File: src/rtl/jlsemi_util_clkdiv_prog.sv
`timescale 1ns/1ps
// Runtime-programmable integer clock divider (50% duty, odd or even ratio) with a
// phase-shifted companion output; ratio/phase changes take effect at a period boundary.
module jlsemi_util_clkdiv_prog #(
    parameter int DIV_W     = 4,
    parameter int PHASE_W   = 2,
    parameter int DIV_RST   = 3,
    parameter int PHASE_RST = 0
) (
    input  logic               clk_in,
    input  logic               rstn_in,
    input  logic               dft_stuck_at_mode,
    input  logic               dft_tpi_clk,
    input  logic               dft_clkdiv_rstn_ctrl,
    input  logic               dft_clkdiv_scan_rstn,
    input  logic               dft_scan_en,
    input  logic [DIV_W-1:0]   rf_div_ratio,
    input  logic [PHASE_W-1:0] rf_div_phase,
    input  logic               rf_div_update,
    output logic               clk_out,
    output logic               clk_out_phase,
    output logic               div_busy,
    output logic               div_update_ack,
    output logic               div_cfg_err
);

    localparam logic [DIV_W-1:0]   LP_DIV_RST = DIV_W'(DIV_RST);
    localparam logic [PHASE_W-1:0] LP_PH_RST  = PHASE_W'(PHASE_RST);
    localparam logic [DIV_W-1:0]   LP_ONE     = DIV_W'(1);

    logic               w_rstn_async;
    logic               w_rstn;
    logic [1:0]         r_rst_sync;

    logic [DIV_W-1:0]   r_cnt;
    logic [DIV_W-1:0]   r_n_act;
    logic [PHASE_W-1:0] r_p_act;
    logic [DIV_W-1:0]   r_n_shd;
    logic [PHASE_W-1:0] r_p_shd;
    logic               r_busy;
    logic               r_ack;
    logic               r_err;
    logic               r_odd;
    logic               r_qp;
    logic               r_qn;
    logic               r_qpp;
    logic               r_qpn;

    logic               w_req;
    logic               w_bad;
    logic               w_req_ok;
    logic               w_wrap;
    logic               w_apply;
    logic [DIV_W-1:0]   w_n_nxt;
    logic [PHASE_W-1:0] w_p_nxt;
    logic [DIV_W-1:0]   w_p_ext;
    logic [DIV_W-1:0]   w_cnt_nxt;
    logic [DIV_W-1:0]   w_pcnt_nxt;
    logic [DIV_W-1:0]   w_half_nxt;
    logic               w_clk_div;
    logic               w_clk_ph;

    // Reset asserts asynchronously, releases two clk_in edges later
    assign w_rstn_async = dft_clkdiv_rstn_ctrl ? dft_clkdiv_scan_rstn : rstn_in;

    always_ff @(posedge clk_in or negedge w_rstn_async) begin
        if (!w_rstn_async) r_rst_sync <= 2'b00;
        else               r_rst_sync <= {r_rst_sync[0], 1'b1};
    end

    assign w_rstn = r_rst_sync[1];

    assign w_req    = rf_div_update & ~dft_scan_en;
    assign w_bad    = (rf_div_ratio < DIV_W'(2)) | (DIV_W'(rf_div_phase) >= rf_div_ratio);
    assign w_req_ok = w_req & ~w_bad;
    assign w_wrap   = (r_cnt == r_n_act - LP_ONE);
    assign w_apply  = w_wrap & r_busy;

    // Duty decisions use the next-cycle count and setting so each flop is
    // high exactly while its count sits below half the ratio
    assign w_n_nxt    = w_apply ? r_n_shd : r_n_act;
    assign w_p_nxt    = w_apply ? r_p_shd : r_p_act;
    assign w_p_ext    = DIV_W'(w_p_nxt);
    assign w_cnt_nxt  = w_wrap ? '0 : r_cnt + LP_ONE;
    assign w_half_nxt = w_n_nxt >> 1;
    assign w_pcnt_nxt = (w_cnt_nxt >= w_p_ext) ? (w_cnt_nxt - w_p_ext)
                                               : (w_cnt_nxt + w_n_nxt - w_p_ext);

    always_ff @(posedge clk_in or negedge w_rstn) begin
        if (!w_rstn) begin
            r_cnt   <= LP_DIV_RST - LP_ONE;
            r_n_act <= LP_DIV_RST;
            r_p_act <= LP_PH_RST;
            r_n_shd <= LP_DIV_RST;
            r_p_shd <= LP_PH_RST;
            r_busy  <= 1'b0;
            r_ack   <= 1'b0;
            r_err   <= 1'b0;
            r_odd   <= LP_DIV_RST[0];
            r_qp    <= 1'b0;
            r_qpp   <= 1'b0;
        end else begin
            r_cnt   <= w_cnt_nxt;
            r_n_act <= w_n_nxt;
            r_p_act <= w_p_nxt;
            r_odd   <= w_n_nxt[0];
            r_qp    <= (w_cnt_nxt < w_half_nxt);
            r_qpp   <= (w_pcnt_nxt < w_half_nxt);
            r_ack   <= w_apply;
            r_err   <= w_req & w_bad;
            if (w_req_ok) begin
                r_n_shd <= rf_div_ratio;
                r_p_shd <= rf_div_phase;
            end
            // A request landing on the apply edge stays pending for the next boundary
            if (w_req_ok)     r_busy <= 1'b1;
            else if (w_apply) r_busy <= 1'b0;
        end
    end

    // Odd gating is folded into the negedge flop so a ratio change never
    // truncates a half-period extension already in flight
    always_ff @(negedge clk_in or negedge w_rstn) begin
        if (!w_rstn) begin
            r_qn  <= 1'b0;
            r_qpn <= 1'b0;
        end else begin
            r_qn  <= r_qp & r_odd;
            r_qpn <= r_qpp & r_odd;
        end
    end

    assign w_clk_div = r_qp | r_qn;
    assign w_clk_ph  = r_qpp | r_qpn;

    assign clk_out        = dft_stuck_at_mode ? dft_tpi_clk : w_clk_div;
    assign clk_out_phase  = dft_stuck_at_mode ? dft_tpi_clk : w_clk_ph;
    assign div_busy       = r_busy;
    assign div_update_ack = r_ack;
    assign div_cfg_err    = r_err;

endmodule

File: config.mk
export PLATFORM = ihp-sg13g2
export DESIGN_NAME = jlsemi_util_clkdiv_prog
export DESIGN_NICKNAME = d
export VERILOG_FILES = /design/src/rtl/jlsemi_util_clkdiv_prog.sv
export SDC_FILE = /design/constraint.sdc
export NUM_CORES = 1
export LEC_CHECK = 0
export BUFFER_PORTS_ARGS = -buffer_cell sg13g2_buf_2
export CAP_MARGIN = 20
export CORE_MARGIN = 20
export CORE_UTILIZATION = 40
export DETAILED_ROUTE_END_ITERATION = 8
export PLACE_DENSITY = 0.61
export REMOVE_ABC_BUFFERS = 1
export SLEW_MARGIN = 20
export SYNTH_ARGS = -nofsm -noshare
export SYNTH_HDL_FRONTEND = slang
export SYNTH_SLANG_ARGS = --single-unit
File: constraint.sdc
create_clock -name clk_in -period 1.8 [get_ports clk_in]
set_input_delay 0.27 -clock clk_in [delete_from_list [all_inputs] [get_ports clk_in]]
set_output_delay 0.27 -clock clk_in [all_outputs]
set_load 0.01 [all_outputs]
==> Word level (Yosys, flattened, before mapping) <==
Index checks and enable logic that the tools add are counted.
W data, S select, Z words.
{ "classes": {"n_addsub": 5, "n_lt_le_gt_ge": 5, "eq_ne": 1, "n_mux": 9, "bitwise": 11, "reduce_logical": 1} }
{ "ops": {"columns": ["cell", "count"], "rows": [
  ["$mux W4", 3],
  ["$lt A4 B3 Y1", 2],
  ["$sub A4 B2 Y4", 2],
  ["$and A1 B1 Y1", 6],
  ["$mux W1", 5],
  ["$add A4 B1 Y4 const B", 1],
  ["$add A4 B4 Y4", 1],
  ["$eq A4 B4 Y1", 1],
  ["$ge A2 B4 Y1", 1],
  ["$ge A4 B2 Y1", 1],
  ["$lt A4 B2 Y1 const B", 1],
  ["$sub A4 B1 Y4 const B", 1],
  ["$or A1 B1 Y1", 3],
  ["$mux W2", 1],
  ["$not A1 Y1", 2],
  ["$reduce_bool A2 Y1", 1]
]} }
{ "totals": {"reg_bits": 26, "in_bits": 14, "out_inout_bits": 5, "elab_cells": 46} }

==> Depth between registers and ports, before layout <==
{ "logic_depth": {"ltp_word": 8, "depth_mapped": 16, "depth_no_buf": 12} }

==> impl_metrics.json <==
{
  "maxCapViolCount": 0,
  "n_tap_cell": 0,
  "detailed_place_hpwl_um": 4460,
  "synth.top_cells.by_count": "dfrbpq_1, o21ai_1, nor2_1, nand2_1, xnor2_1",
  "grt_setup_unrepaired": "yes",
  "metal4RoutedLength_um": 402,
  "avgRoutedWirePerCell_um": 21.20,
  "cts_tree": "done",
  "final_critical_path_setup_slack_ns": -0.1577,
  "port_buffers": 18,
  "clock_tree_skew_after_final_layout_ns": 0.005993,
  "dp_slack_ns": -0.2113,
  "critical-path-top-delay-family": "buffers and inverters",
  "worst_hold_startpoint": "r_rst_sync[0]",
  "crit_path_max_incr_delay_ns": 0.21,
  "multi_input_comb_area_um2": 1524,
  "timing_max_transition_violations_final": 0,
  "io_pins": 19,
  "regToRegSetupSlack_ns": -0.16,
  "floorplan.die.height_um": 125.3,
  "globalplace.congestion": 0.5018,
  "initial_core_util_pct": 43.15,
  "synth_warnings": 1,
  "die-width_um": 125.3,
  "drive_above_1_share_pct": 15.33,
  "netlist_area_um2": 2910,
  "hold_path_class": "reg2reg",
  "startpoint": "r_n_act[1]",
  "share_of_the_synthesized_area_in_the_top_cell_type_pct": 42.08,
  "h-tree-depth": 2,
  "wire_length_of_the_first_global_routing_pass_um": 9504,
  "rows": 21,
  "cp.arrival_ns": 2.01,
  "final-hold-violation-count": 0,
  "vias_in_the_first_global_route": 1589,
  "worst_pin_slew_ns": 0.2660,
  "seq_area_frac_synth_pct": 42.08,
  "drc": 0,
  "critPathLaunchType": "flop",
  "run_status": "finished, violations left",
  "whs_path_depth": 0,
  "netlist.top_cell.by_area": "dfrbpq_1",
  "clock.fmax_mhz": 510.8,
  "required_ns": 1.85,
  "max-clock-path-buffers": 2,
  "cts.hold.buffers_added": 0,
  "dr_wl_metal3_um": 2365,
  "cp_cell_sequence": "xnor2_1 > mux2_1 > buf_2 > o21ai_1 > buf_1 > nor2_1 > a221oi_1 > buf_2 > buf_1 > nand3b_1 > nand3_1 > xor2_1 > a221oi_1",
  "rr_endpoint": "r_qpp",
  "wl_um": 5809,
  "crit_fanout": 6,
  "wl_metal2_um": 3042,
  "worst-r2r-cell-count": 13,
  "min_delay_worst_endpoint": "r_rst_sync[1]",
  "core_region_area_um2": 6744,
  "die_area_um2": 15700,
  "dr.first_iter.drc_count": 139,
  "grt_overflow_total": 0,
  "diodes": 0,
  "timing.slew.headroom_pct": 89.39,
  "violated_checks": "setup timing",
  "grt_util_all_layers_pct": 5.369,
  "ant_nets": 0,
  "n_fill_cell": 394,
  "detail_route.vias_per_cell": 5.686,
  "fanout_violations": 0,
  "dr_total_vias": 1558,
  "layout_worst_path_cycle_share_pct": 108.8,
  "crit_slowest_cell": "dfrbpq_2",
  "insertion_delay_ns": 0.20,
  "period_needed_ns": 1.958,
  "post_synth_main_area_contributors": "dfrbpq_1, xnor2_1, mux2_1, o21ai_1, nor2_1",
  "clk_pin_slew_worst_paths_ns": 0.05,
  "setup.worst_path.end_class": "flop",
  "grt_max_degree": 9,
  "synth.distinct_cells": 32,
  "synth-seq-cells": 25,
  "r2r_start": "r_n_act[1]",
  "ys.flop_type": "dfrbpq_1",
  "ff_latch_area_um2": 1228,
  "worst-setup-path-type": "reg2reg",
  "post_synth_inst_count": 186,
  "synth_area_per_cell_um2": 15.65,
  "library_cell_used_as_clock_root_buffer": "buf_4",
  "critPathBufInv": 4,
  "post-synth-top-count-cell": "dfrbpq_1",
  "tritoncts_num_sinks": 25,
  "post_layout_net_count": 287,
  "drt-pass1-iter-count": 4,
  "report.final.setup_viol": 1,
  "number_of_antenna_violations_at_the_first_check_in_global_routing": 0,
  "tritoncts.num_buffers": 5,
  "layout-area-overhead-vs-synth_pct": 23.50
}
[what timing repair did]
action | CTS | global route
pin swaps | 5 | 13
setup buffers | 12 | 2
setup endpoints to repair | 2 | 3
gates resized for setup | 3 | 9
[metal layers]
| layer | track usage (%) | part of all wire [%] | vias up |
|---|---|---|---|
| Metal2 | 13.98 | 52 | 670 |
| Metal3 | 7.751 | 41 | 58 |
| Metal5 | 0 | 0 | - |
| Metal4 | 0.6301 | 6.9 | 0 |
| Metal1 | - | - | 830 |
[worst register-to-register path, stage delays in order, from the launching register on]
cell      delay [ns]
dfrbpq_2        0.21
xnor2_1         0.13
mux2_1          0.21
buf_2           0.11
o21ai_1         0.16
buf_1           0.11
nor2_1          0.03
a221oi_1        0.14
buf_2           0.15
buf_1           0.09
nand3b_1        0.09
nand3_1         0.10
xor2_1          0.12
a221oi_1        0.15
[kinds of logic after synthesis]
logic type,share of synthesized area [%]
simple gates,23.57
compound gates,13.59
flops,42.08
buf+inv,6.297
xor+xnor,7.980
mux,6.235
other cells,0.2494
[cell usage in the layout (no fill, tap or decap), drive strengths merged, types with 2 or more instances in the layout]
cell	instances
nand3	4
nand2	14
dfrbpq	25
o21ai	19
nor2b	8
a21oi	9
buf	91
xnor2	14
xor2	2
nor3	11
a22oi	4
nand3b	4
and2	5
a221oi	5
or2	3
nor2	18
nand2b	6
a21o	2
mux2	10
inv	14
[area by class of cell]
class                      instances  area share, %
multi-input combinational        143          42.40
tie                                1         0.2019
sequential                        25          34.17
timing repair buffer              86          18.68
clock buffer                       5          2.019
inverter                           9          1.767
clock inverter                     5         0.7572
[registers in the layout (all words and copies together) (netlist names)]
name            cells
r_cnt               4
r_n_act             4
r_n_shd             4
r_p_act             2
r_p_shd             2
r_rst_sync          2
div_busy            1
div_cfg_err         1
div_update_ack      1
r_qn                1
r_qp                1
r_qpn               1
r_qpp               1
[how the worst max path moves through the flow]
stage | endpoint | slack [ns] | depth (start not counted)
5_1_grt | r_qpp | -0.30 | 12
3_5_place_dp | r_qpp | -0.21 | 13
6_report | r_qpp | -0.16 | 13
2_1_floorplan | r_qpp | -0.20 | 11
4_1_cts | r_qpp | -0.12 | 12
3_3_place_gp | r_qpp | -0.14 | 13
[stage by stage]
step,TNS [ns],hold WS (ns),cell area [µm²],instances,util [%]
3_5_place_dp,-0.2221,0.1880,3364,252,49.88
2_1_floorplan,-0.1974,0.1836,2794,179,-
5_1_grt,-0.3847,0.2027,3594,274,53.30
3_3_place_gp,-0.1413,0.1864,3364,252,49.88
6_report,-0.1577,0.1997,3594,274,53.30
4_1_cts,-0.1230,0.2024,3554,273,52.70
Power is not shown: default switching activity piles up to over one toggle a cycle in this logic, so the estimate is an artifact.
